--- src/rtl/rysy_uart_tx.sv ---
// Memory-mapped 8N1 UART transmitter: byte FIFO, programmable bit period,
// status/ctrl registers and a level interrupt when the transmitter has drained.
`timescale 1ns/1ps
module rysy_uart_tx #(
  parameter int          FIFO_DEPTH = 4,
  parameter logic [15:0] DIV_RESET  = 16'd16
) (
  input  logic        clk,
  input  logic        rst,
  input  logic        sel,
  input  logic        we,
  input  logic [3:0]  addr,
  input  logic [31:0] wdata,
  output logic [31:0] rdata,
  output logic        txd,
  output logic        irq
);
  localparam int PW = $clog2(FIFO_DEPTH);

  typedef enum logic [1:0] {IDLE, START, DATA, STOP} state_t;

  logic [7:0]    mem [FIFO_DEPTH];
  logic [PW-1:0] wr_ptr, rd_ptr;
  logic [PW:0]   count;
  logic          full, empty, busy, ovf;
  logic [15:0]   bauddiv, frame_div, bit_cnt;
  logic          tx_en, irq_en;
  state_t        state;
  logic [2:0]    bit_idx;
  logic [7:0]    tx_byte;
  logic          reg_wr, push_req, push, pop, bit_end, frame_go;
  logic          unused_bits;

  assign full     = (count == (PW+1)'(FIFO_DEPTH));
  assign empty    = (count == '0);
  assign busy     = (state != IDLE);
  assign reg_wr   = sel & we;
  assign push_req = reg_wr && (addr[3:2] == 2'd0);
  assign push     = push_req & ~full;
  assign bit_end  = (bit_cnt == 16'd1);
  assign frame_go = ~empty & tx_en;
  // A frame starts (and pops) from IDLE, or straight out of a finishing stop bit.
  assign pop      = frame_go && ((state == IDLE) || ((state == STOP) && bit_end));
  assign irq      = irq_en & empty & ~busy;
  assign unused_bits = ^{addr[1:0], wdata[31:16]};

  always_ff @(posedge clk) begin
    if (push) mem[wr_ptr] <= wdata[7:0];
  end

  always_ff @(posedge clk or negedge rst) begin
    if (!rst) begin
      wr_ptr <= '0;
      rd_ptr <= '0;
      count  <= '0;
    end else begin
      if (push) wr_ptr <= wr_ptr + 1'b1;
      if (pop)  rd_ptr <= rd_ptr + 1'b1;
      if (push && !pop)      count <= count + 1'b1;
      else if (!push && pop) count <= count - 1'b1;
    end
  end

  always_ff @(posedge clk or negedge rst) begin
    if (!rst) begin
      ovf     <= 1'b0;
      bauddiv <= DIV_RESET;
      tx_en   <= 1'b1;
      irq_en  <= 1'b0;
    end else begin
      if (push_req && full) ovf <= 1'b1;
      else if (reg_wr && (addr[3:2] == 2'd1) && wdata[3]) ovf <= 1'b0;
      if (reg_wr && (addr[3:2] == 2'd2))
        bauddiv <= (wdata[15:0] == 16'd0) ? 16'd1 : wdata[15:0];
      if (reg_wr && (addr[3:2] == 2'd3)) begin
        tx_en  <= wdata[0];
        irq_en <= wdata[1];
      end
    end
  end

  // Frame byte and divisor are captured once per frame so later writes wait.
  always_ff @(posedge clk) begin
    if (pop) begin
      tx_byte   <= mem[rd_ptr];
      frame_div <= bauddiv;
    end
  end

  always_ff @(posedge clk or negedge rst) begin
    if (!rst) begin
      state   <= IDLE;
      txd     <= 1'b1;
      bit_cnt <= 16'd1;
      bit_idx <= 3'd0;
    end else if (pop) begin
      state   <= START;
      txd     <= 1'b0;
      bit_cnt <= bauddiv;
    end else begin
      case (state)
        START: begin
          if (bit_end) begin
            state   <= DATA;
            bit_idx <= 3'd0;
            txd     <= tx_byte[0];
            bit_cnt <= frame_div;
          end else begin
            bit_cnt <= bit_cnt - 16'd1;
          end
        end
        DATA: begin
          if (bit_end) begin
            bit_cnt <= frame_div;
            if (bit_idx == 3'd7) begin
              state <= STOP;
              txd   <= 1'b1;
            end else begin
              bit_idx <= bit_idx + 3'd1;
              txd     <= tx_byte[bit_idx + 3'd1];
            end
          end else begin
            bit_cnt <= bit_cnt - 16'd1;
          end
        end
        STOP: begin
          if (bit_end) state <= IDLE;
          else         bit_cnt <= bit_cnt - 16'd1;
        end
        default: txd <= 1'b1;
      endcase
    end
  end

  always_comb begin
    rdata = '0;
    if (sel) begin
      case (addr[3:2])
        2'd1:    rdata[7:0]  = {4'(count), ovf, busy, empty, full};
        2'd2:    rdata[15:0] = bauddiv;
        2'd3:    rdata[1:0]  = {irq_en, tx_en};
        default: rdata = '0;
      endcase
    end
  end
endmodule
--- config.mk ---
export PLATFORM = ihp-sg13g2
export DESIGN_NAME = rysy_uart_tx
export DESIGN_NICKNAME = d
export VERILOG_FILES = /design/src/rtl/rysy_uart_tx.sv
export SDC_FILE = /design/constraint.sdc
export NUM_CORES = 1
export LEC_CHECK = 0
export ABC_CLOCK_PERIOD_IN_PS = 2150
export BUFFER_PORTS_ARGS = -buffer_cell sg13g2_buf_2
export CORE_UTILIZATION = 45
export DETAILED_ROUTE_END_ITERATION = 8
export PLACE_DENSITY = 0.69
export SLEW_MARGIN = 20
export SYNTH_ARGS = -nofsm -noshare
export SYNTH_HDL_FRONTEND = slang
export SYNTH_SLANG_ARGS = --single-unit
--- constraint.sdc ---
create_clock -name clk -period 2.15 [get_ports clk]
set_input_delay 0.1075 -clock clk [delete_from_list [all_inputs] [get_ports clk]]
set_output_delay 0.1075 -clock clk [all_outputs]
set_load 0.005 [all_outputs]
==> results of run 1 <==
-- power groups by stage --
stage | logic, uW | registers, uW | clock network [uW]
floorplan | 1230 | 3900 | 0
global placement | 1400 | 4070 | 0
detailed placement | 1430 | 4090 | 0
CTS | 1450 | 4070 | 1710
global route | 1610 | 4130 | 1790
finish | 1460 | 4070 | 1690
-- final timing paths --
path	cells past startpoint	end	start
min in group asynchronous	2	bit_cnt[14]	rst
setup reg to reg	6	rd_ptr[1]	bit_cnt[14]
max in group asynchronous	5	bauddiv[4]	rst
hold / removal	2	bauddiv[13]	wdata[13]
hold reg to reg	2	frame_div[7]	frame_div[7]
setup / recovery	6	rd_ptr[1]	bit_cnt[14]
-- final cells by class --
class / instances / area (sq um)
Clock inverter: 8 / 43.5
Multi-Input combinational cell: 322 / 4000
Inverter: 10 / 54.4
Fill cell: 1135 / 9680
Sequential cell: 104 / 5090
Tie cell: 72 / 523
Timing Repair Buffer: 83 / 746
Clock buffer: 17 / 749
-- timing repair --
item,4_1_cts,5_1_grt
endpoints found under the hold margin,7,1
hold buffers,6,1
setup endpoints to repair,0,0
-- layout by cell type (no fill, tap or decap), types with 2 or more instances in the layout --
cell	netlist	final
mux2_1	69	69
buf_2	15	40
a21o_1	6	6
nand2b_1	6	6
nor2b_1	16	16
a21oi_1	26	26
a221oi_1	3	3
mux4_1	9	9
nor4_1	10	10
nor2_1	21	21
nor4_2	3	3
nor3_1	14	14
xor2_1	3	3
o21ai_1	31	31
inv_1	10	18
dfrbpq_1	104	104
or2_1	3	3
nand2_1	21	21
nand4_1	5	5
buf_1	30	35
tiehi	1	56
nand3_1	12	12
and2_1	19	19
xnor2_1	10	10
tielo	1	16
nor2b_2	2	2
a22oi_1	20	20
dlygate4sd3_1	0	7
buf_16	0	16
and3_1	2	2
nand3b_1	4	4
-- state kept, by name, indices dropped and copies added (netlist names) --
register and flops:
state 2, bauddiv 16, count 3, irq_en 1, bit_cnt 16, rd_ptr 2
tx_en 1, bit_idx 3, frame_div 16, tx_byte 8, wr_ptr 2, mem 32
ovf 1, txd 1
-- layer usage --
layer | part of all wire [%] | GRT usage, %
Metal5 | 0 | 0
Metal4 | 1.9 | 0
Metal3 | 48 | 12.5
Metal2 | 50 | 16.8
-- cell families after synthesis --
logic type | synth area share (%)
compound gates | 9.04
xor+xnor | 1.96
buf+inv | 5.19
flops | 53.0
mux | 16.6
other cells | 0.151
simple gates | 14.0
-- through the flow --
step | utilization [%] | power (uW) | area, sq um | setup slack, ps | std cells
5_1_grt | 53.7 | 7530 | 11200 | 270 | 616
3_5_place_dp | 49.3 | 5520 | 10300 | 468 | 584
4_1_cts | 53.6 | 7230 | 11200 | 438 | 615
6_report | 53.7 | 7210 | 11200 | 445 | 616
2_1_floorplan | - | 5140 | 10100 | 824 | 558
3_3_place_gp | 49.3 | 5470 | 10300 | 477 | 584
==> summary.md, run 1 <==
| Metric | Value |
|---|---|
| Status | `finished with violations` |
| Failing checks | `max-fanout violations` |
| All-Layer GR Usage | `7.23%` |
| Sequential Power Share | `56.4%` |
| Clock-pin slew on the worst setup and hold paths | `30 ps` |
| Initial antenna violation count | `0` |
| Most area-consuming cells after synthesis | `dfrbpq_1 53%, mux2_1 13%, mux4_1 3.6%` |
| P&R area growth vs syn | `16.7%` |
| Clock Latency Late Sink | `290 ps` |
| CP Capture Type | `flip-flop` |
| Kind of critical path | `reg2reg` |
| Cells along the critical path | `nor4_1, and4_1, a21o_1, buf_1, nand2_1, xnor2_1` |
| Register bit total from synthesis | `104` |
| Finish-stage setup viols | `0` |
| DRC | `0` |
| Die area | `0.0328 sq mm` |
| Routability cong. | `0.533` |
| Max-fanout violation count | `1` |
| Seq/Total Area, Yosys | `53.0%` |
| Yosys top cell area share | `53.0%` |
| Yosys top cell by area | `dfrbpq_1` |
| GR Overflow Total | `0` |
| Top cells by count, synth | `104 x dfrbpq_1, 69 x mux2_1, 31 x o21ai_1` |
| Row count | `38` |
| Depth of the CTS H-tree | `4` |
| Top fanout value on the critical path | `8` |
| Comb pwr share | `20.2%` |
| Core area | `0.0209 sq mm` |
| Antenna cells | `0` |
| Vias per std cell | `6.19` |
| WL Metal3 | `8.31 mm` |
| Share of layout cells above drive strength 1 | `10.9%` |
| Final net count | `650` |
| Tapcells | `0` |
| RSZ-0062 raised after global routing | `no` |
| Pwr per Cell Area | `643 mW/mm^2` |
| Pleak | `0.673 uW` |
| CP arrival | `1870 ps` |
| Slew margin rel. | `82.6%` |
| Switching share of power | `22.2%` |
| Tmin final | `1710 ps` |
| Clock sinks | `104` |
| Root Driver | `buf_8` |
| Post-synthesis cell area | `0.00961 sq mm` |
| Port bufs | `39` |
| Internal power | `5610 uW` |
| Number of global-route vias before repair | `4,096` |
| Final worst-path cycle share | `79.3%` |
| DP HPWL | `13.1 mm` |
| Drt pass-1 iters | `4` |
| Final clock skew | `6.52 ps` |
| DR vias | `3,811` |
| Clock Power Share | `23.4%` |
| Setup tns final | `0 ps` |
| CP max stage delay | `350 ps` |
| Minimum hold slack | `19.1 ps` |
| Drt total wl | `17.2 mm` |
| Yosys warns | `1` |
| Main flop type after synthesis | `dfrbpq_1` |
| Max Cap Violations | `0` |
| Fin. max-slew vios | `0` |
| Metal2 Wirelength | `8.52 mm` |
| Initial DRC count | `214` |
| Count of different cell masters after synthesis | `38` |
| Die width | `181 microns` |
| CP Launch Type | `flip-flop` |
| Crit-path slowest cell | `and4_1` |
| Max VDD drop | `13.3 mV` |
| Critical path's top delay family | `simple AND/OR/NAND/NOR gates` |
| Routed Antenna Nets | `0` |
| Die height | `181 microns` |
| NetSw | `1600 uW` |
| Max Freq | `586 MHz` |
| DR WL/cell | `27.8 microns` |
| Deepest clock path buffer count | `2` |
| Worst path required time | `2320 ps` |
| Most common cell in the netlist | `dfrbpq_1` |
| Worst Max-Slew Pin Slew | `435 ps` |
| Metal4 WL | `331 microns` |
| Syn Inst Count | `488` |
| Initial core utilization | `46.0%` |
| Worst min path class | `in2reg` |
| Post-CTS setup buffer count | `0` |
| CP Buf/Inv Count | `1` |
| CTS tree | `done` |
| Largest net degree at the start of global routing | `17` |
| I/O pin cnt | `74` |
| Final Hold Fails | `0` |
| Reg2reg setup slack | `440 ps` |
| Synthesized area per cell | `19.7 sq um` |
| CTS Buf Count | `17` |
| Post-cts sizing count | `0` |
| First-pass GRT wire length | `27.4 mm` |
Power figures use the tool's default switching activity.
==> inputs of run 2 (changes only) <==
- ABC_CLOCK_PERIOD_IN_PS: 2150 -> 1600
- clock period: 2.15 -> 1.6 ns (I/O delays scaled with it)
==> summary.md, run 2 (synthesis gave the netlist of run 1 again) <==
| Metric | Value |
|---|---|
| Critical path's top delay family | `simple AND/OR/NAND/NOR gates` |
| Placed cells | `597 (+2.2%)` |
| Routability cong. | `0.536 (+0.54%)` |
| Drt pass-1 iters | `4 (unchanged)` |
| Slew margin rel. | `87.8% (+5.1 points)` |
| Reg2reg setup slack | `170 ps (-280 ps)` |
| Row count | `38 (unchanged)` |
| DRC | `0 (unchanged)` |
| CP max stage delay | `230 ps (-120 ps)` |
| Worst path required time | `1790 ps (-530 ps)` |
| Worst reg2reg path startpoint | `bit_cnt[0]` |
| FF+latch area | `0.00509 sq mm (unchanged)` |
| CP Buf/Inv Count | `2 (+1)` |
| WL Metal3 | `8.49 mm (+2.1%)` |
| Pleak | `0.669 uW (-0.55%)` |
| Pwr per Cell Area | `853 mW/mm^2 (+33%)` |
| Most frequent CP cell | `buf_1` |
| Commonest non-fill, non-tap cell in the layout | `dfrbpq_1` |
| Hold Crit Start | `wdata[5]` |
| Clock Latency Late Sink | `300 ps (about the same)` |
| Port bufs | `39 (unchanged)` |
| All-Layer GR Usage | `7.42% (+0.19 points)` |
| Finish-stage setup viols | `0 (unchanged)` |
| Metal2 Wirelength | `8.85 mm (+3.9%)` |
| Die area | `0.0328 sq mm (unchanged)` |
| Flip-flop count of the largest register after layout | `32 (unchanged)` |
| CTS tree | `done` |
| Commonest non-fill, non-tap cells in the layout | `104 x dfrbpq_1, 69 x mux2_1, 56 x tiehi` |
| Max Cap Violations | `0 (unchanged)` |
| Routed Antenna Nets | `0 (unchanged)` |
| DR vias | `3,880 (+1.8%)` |
| Initial core utilization | `46.0% (unchanged)` |
| Max-fanout violation count | `1 (unchanged)` |
| Initial antenna violation count | `0 (unchanged)` |
| Final WS setup | `168 ps (-277 ps)` |
| Reg-to-reg critical path endpoint | `bit_cnt[3]` |
| Max VDD drop | `8.83 mV (-33%)` |
| Clock-pin slew on the worst setup and hold paths | `30 ps (about the same)` |
| Final worst-path cycle share | `89.5% (+10 points)` |
| Kind of critical path | `reg2reg` |
| Largest net degree at the start of global routing | `17 (unchanged)` |
| Cells along the critical path | `nor4_1, nand4_1, buf_1, nor2_2, buf_1, a22oi_1, o21ai_1, or2_1` |
| Hold Path Depth | `2 (unchanged)` |
| Worst min path class | `in2reg` |
| Die width | `181 microns (unchanged)` |
| Worst Max-Slew Pin Slew | `307 ps (-128 ps)` |
| Share of layout cells above drive strength 1 | `12.5% (+1.6 points)` |
| Antenna cells | `0 (unchanged)` |
| Pre-CTS WS | `84.1 ps (-384 ps)` |
| Multi-input combinational cell area | `0.00403 sq mm (+0.63%)` |
| First-pass GRT wire length | `28.0 mm (+2.4%)` |
| Deepest clock path buffer count | `2 (unchanged)` |
| CP Capture Type | `flip-flop` |
| Root Driver | `buf_8` |
| # fillers | `1,088 (-4.1%)` |
| Final clock skew | `13.5 ps (+6.98 ps)` |
| Final net count | `668 (+2.8%)` |
| GR Overflow Total | `0 (unchanged)` |
| Die height | `181 microns (unchanged)` |
| Initial DRC count | `219 (+2.3%)` |
| Tmin final | `1430 ps (-273 ps)` |
| Final instance area | `0.0115 sq mm (+2.2%)` |
| Reg2Reg Depth | `8 (+2)` |
| CP Launch Type | `flip-flop` |
| DP HPWL | `13.5 mm (+3.0%)` |
| Fin. max-slew vios | `0 (unchanged)` |
| Minimum hold slack | `22.6 ps (+3.51 ps)` |
| P&R area growth vs syn | `19.3%` |
| Clock sinks | `104 (unchanged)` |
| I/O pin cnt | `74 (unchanged)` |
| Drt total wl | `17.6 mm (+2.5%)` |
| Hold EP | `bauddiv[5]` |
| CP arrival | `1620 ps (-250 ps)` |
| Tapcells | `0 (unchanged)` |
| Status | `finished with violations` |
| Setup tns final | `0 ps (unchanged)` |
| Depth of the CTS H-tree | `4 (unchanged)` |
| Max Freq | `698 MHz (+19%)` |
| DR WL/cell | `27.7 microns (-0.45%)` |
| Layout Cells excl Fill | `634 (+2.9%)` |
| RSZ-0062 raised after global routing | `no` |
| Crit-path slowest cell | `nand4_1` |
| Core area | `0.0209 sq mm (unchanged)` |
| Cell Area, Placed | `0.0105 sq mm (+1.4%)` |
| Top reg by flops | `mem` |
| Top fanout value on the critical path | `5 (-3)` |
| Metal4 WL | `242 microns (-27%)` |
| Final Hold Fails | `0 (unchanged)` |
| CTS Buf Count | `17 (unchanged)` |
| Failing checks | `max-fanout violations` |
| Number of global-route vias before repair | `4,184 (+2.1%)` |
| Vias per std cell | `6.12 (-1.1%)` |
[run 2: changes by cell type in the layout (fill, tap and decap cells not counted), moves of 2 or more]
cell,delta
buf_4,+3
buf_1,+6
dlygate4sd3_1,+4
buf_2,+3
buf_8,+2
nor4_2,+2
nor4_1,-2
[run 2: through the flow]
stage | util, % | power, uW
detailed placement | 50.0 | 7490
finish | 54.9 | 9780
global route | 54.9 | 10200
global placement | 50.0 | 7410
CTS | 54.7 | 9800
floorplan | - | 6900
[run 2: worst register-to-register path, stage delays in order (launching register included)]
cell	delay [ps]
dfrbpq_1	210
nor4_1	220
nand4_1	230
buf_1	160
nor2_2	80
buf_1	150
a22oi_1	90
o21ai_1	100
or2_1	80
[run 2: power by group]
part,switching (uW),internal (uW)
Sequential,533,4930
Combinational,885,1150
Clock,770,1510
Total,2190,7590
[run 2: worst max path at each step]
stage,startpoint,end,slack (ps),cells after the start
after CTS,bit_cnt[9],tx_byte[1],70,5
after floorplan,bit_cnt[8],bit_cnt[4],270,8
final,bit_cnt[0],bit_cnt[3],170,8
after detailed placement,bit_cnt[9],tx_byte[1],80,5
after global routing,count[0],mem[2][2],50,5
after global placement,bit_cnt[9],tx_byte[4],110,5
[run 2: what timing repair did]
action / 4_1_cts / 5_1_grt
resized for setup: 0 / 4
setup endpoints to repair: 0 / 30
endpoints found under the hold margin: 11 / 0
hold buffers: 11 / 0
setup buffers: 0 / 1
[run 2: layout make-up]
type,instances,area share [%]
multi-input combinational,322,35.1
inverter,10,0.475
clock inverter,8,0.380
timing repair buffer,101,8.48
clock buffer,17,6.54
tie,72,4.56
sequential,104,44.4
[run 2: metal layers]
layer   track usage [%]  up-vias  part of all wire (%)
Metal3             12.6       70                    48
Metal2             17.5     1775                    50
Metal4           0.0545        2                   1.4
Metal5                0        -                 0.017
Metal1                -     2033                     -
==> inputs of run 3 (changes only) <==
- ABC_CLOCK_PERIOD_IN_PS: 1600 -> 1800
- PLACE_DENSITY: 0.69 -> not set
- PLACE_DENSITY_LB_ADDON: not set -> 0.1
- clock period: 1.6 -> 1.8 ns (I/O delays scaled with it)
==> summary.md, run 3 (synthesis gave the netlist of run 1 again) <==
| Metric | Value |
|---|---|
| Max Cap Violations | `0 (unchanged)` |
| Kind of critical path | `reg2reg` |
| Sequential Power Share | `55.9% (about the same)` |
| Initial DRC count | `155 (-29%)` |
| Drt total wl | `18.2 mm (+3.6%)` |
| Share of layout cells above drive strength 1 | `11.2% (-1.2 points)` |
| Largest net degree at the start of global routing | `17 (unchanged)` |
| Core area | `0.0209 sq mm (unchanged)` |
| Placed cells | `589 (-1.3%)` |
| Worst path required time | `1980 ps (+190 ps)` |
| Die height | `181 microns (unchanged)` |
| Fin. max-slew vios | `0 (unchanged)` |
| Post-cts sizing count | `0 (unchanged)` |
| Pleak | `0.671 uW (+0.32%)` |
| Status | `finished with violations` |
| Switching share of power | `22.6% (+0.20 points)` |
| Port bufs | `39 (unchanged)` |
| Commonest non-fill, non-tap cells in the layout | `104 x dfrbpq_1, 69 x mux2_1, 56 x tiehi` |
| Clock Power Share | `23.4% (about the same)` |
| Metal4 WL | `186 microns (-23%)` |
| Routed Antenna Nets | `0 (unchanged)` |
| Metal2 Wirelength | `8.81 mm (-0.45%)` |
| Layout Cells excl Fill | `624 (-1.6%)` |
| Reg2reg setup slack | `220 ps (+50 ps)` |
| Minimum hold slack | `22.7 ps (+0.104 ps)` |
| Pwr per Cell Area | `767 mW/mm^2 (-10%)` |
| Max VDD drop | `41.9 mV (+370%)` |
| Failing checks | `max-fanout violations` |
| Final clock skew | `3.43 ps (-10.1 ps)` |
| CTS Hold Buffers Added | `10 (-1)` |
| CP Capture Type | `flip-flop` |
| Final net count | `658 (-1.5%)` |
| Final worst-path cycle share | `88.0% (-1.5 points)` |
| NetSw | `1960 uW (-11%)` |
| CTS Buf Count | `17 (unchanged)` |
| Setup tns final | `0 ps (unchanged)` |
| Max-fanout violation count | `1 (unchanged)` |
| Die width | `181 microns (unchanged)` |
| GR Overflow Total | `0 (unchanged)` |
| Clock-pin slew on the worst setup and hold paths | `30 ps (about the same)` |
| CP arrival | `1760 ps (+140 ps)` |
| Depth of the CTS H-tree | `4 (unchanged)` |
| Reg-to-reg critical path endpoint | `bit_cnt[3]` |
| Reg2Reg Depth | `8 (unchanged)` |
| Commonest non-fill, non-tap cell in the layout | `dfrbpq_1` |
| DR vias | `3,895 (+0.39%)` |
| Final Power | `8670 uW (-11%)` |
| DP HPWL | `13.7 mm (+2.0%)` |
| Final WS setup | `217 ps (+48.8 ps)` |
| Tmin final | `1580 ps (+151 ps)` |
| Drt pass-1 iters | `4 (unchanged)` |
| Initial core utilization | `46.0% (unchanged)` |
| WL Metal3 | `9.18 mm (+8.2%)` |
| Slew margin rel. | `75.7% (-12 points)` |
| Comb pwr share | `20.7% (about the same)` |
| All-Layer GR Usage | `7.59% (+0.17 points)` |
| DRC | `0 (unchanged)` |
| DR WL/cell | `29.2 microns (+5.2%)` |
| Deepest clock path buffer count | `2 (unchanged)` |
| Number of global-route vias before repair | `4,115 (-1.6%)` |
| Vias per std cell | `6.24 (+2.0%)` |
| DR top layer | `Metal5` |
| Antenna cells | `0 (unchanged)` |
| Top reg by flops | `mem` |
| Final Hold Fails | `0 (unchanged)` |
| Flip-flop count of the largest register after layout | `32 (unchanged)` |
| Die area | `0.0328 sq mm (unchanged)` |
| I/O pin cnt | `74 (unchanged)` |
| CTS tree | `done` |
| Internal power | `6710 uW (-12%)` |
| Row count | `38 (unchanged)` |
| Max Freq | `632 MHz (-9.6%)` |
| Clock sinks | `104 (unchanged)` |
| Worst min path class | `in2async` |
| CP Launch Type | `flip-flop` |
| Post-CTS setup buffer count | `0 (unchanged)` |
| First-pass GRT wire length | `28.3 mm (+1.2%)` |
| Routability cong. | `0.541 (+0.84%)` |
| Finish-stage setup viols | `0 (unchanged)` |
| P&R area growth vs syn | `17.6%` |
| Worst reg2reg path startpoint | `bit_cnt[8]` |
| Tapcells | `0 (unchanged)` |
| RSZ-0062 raised after global routing | `no` |
| Clock Latency Late Sink | `290 ps (about the same)` |
| Top fanout value on the critical path | `7 (+2)` |
| Root Driver | `buf_8` |
| Pre-CTS WS | `240 ps (+156 ps)` |
| Worst Max-Slew Pin Slew | `609 ps (+302 ps)` |
| Initial antenna violation count | `0 (unchanged)` |
run 3: power groups by stage:
stage          Sequential (uW)  Combinational [uW]  Clock [uW]
5_1_grt                   4930                1980        2140
2_1_floorplan             4660                1470           0
3_3_place_gp              4850                1730           0
3_5_place_dp              4880                1760           0
6_report                  4840                1800        2030
4_1_cts                   4850                1800        2060
run 3: area by class of cell:
type                       count  area, sq um
clock inverter                 8         43.5
inverter                      10         54.4
timing repair buffer          91          836
sequential                   104         5090
tie                           72          523
multi-input combinational    322         4000
fill                        1118         9590
clock buffer                  17          749
run 3: worst max path at each step:
stage	start	slack, ps	endpoint
after CTS	bit_cnt[8]	210	bit_cnt[3]
after floorplan	bit_cnt[8]	470	bit_cnt[4]
final	bit_cnt[8]	220	bit_cnt[3]
after global placement	bit_cnt[8]	230	bit_cnt[3]
after global routing	bit_cnt[8]	4	bit_cnt[4]
after detailed placement	bit_cnt[8]	240	bit_cnt[3]
run 3: metal layers:
layer   vias to the layer above  global-route usage, %
Metal5                        -                      0
Metal4                        3                      0
Metal3                       43                   13.3
Metal2                     1846                   17.5
Metal1                     2003                      -
run 3: critical path, cell delays in order (launching register included):
cell and delay (ps):
dfrbpq_1 220, nor4_1 240, and4_1 280, buf_1 130, nand2_2 70, o21ai_1 140
buf_1 190, o21ai_1 100, or2_1 110
run 3: through the flow:
stage / utilization [%] / area (sq um)
final: 54.1 / 11300
after global routing: 54.1 / 11300
after CTS: 54.1 / 11300
after detailed placement: 49.5 / 10300
after global placement: 49.5 / 10300
after floorplan: - / 10100
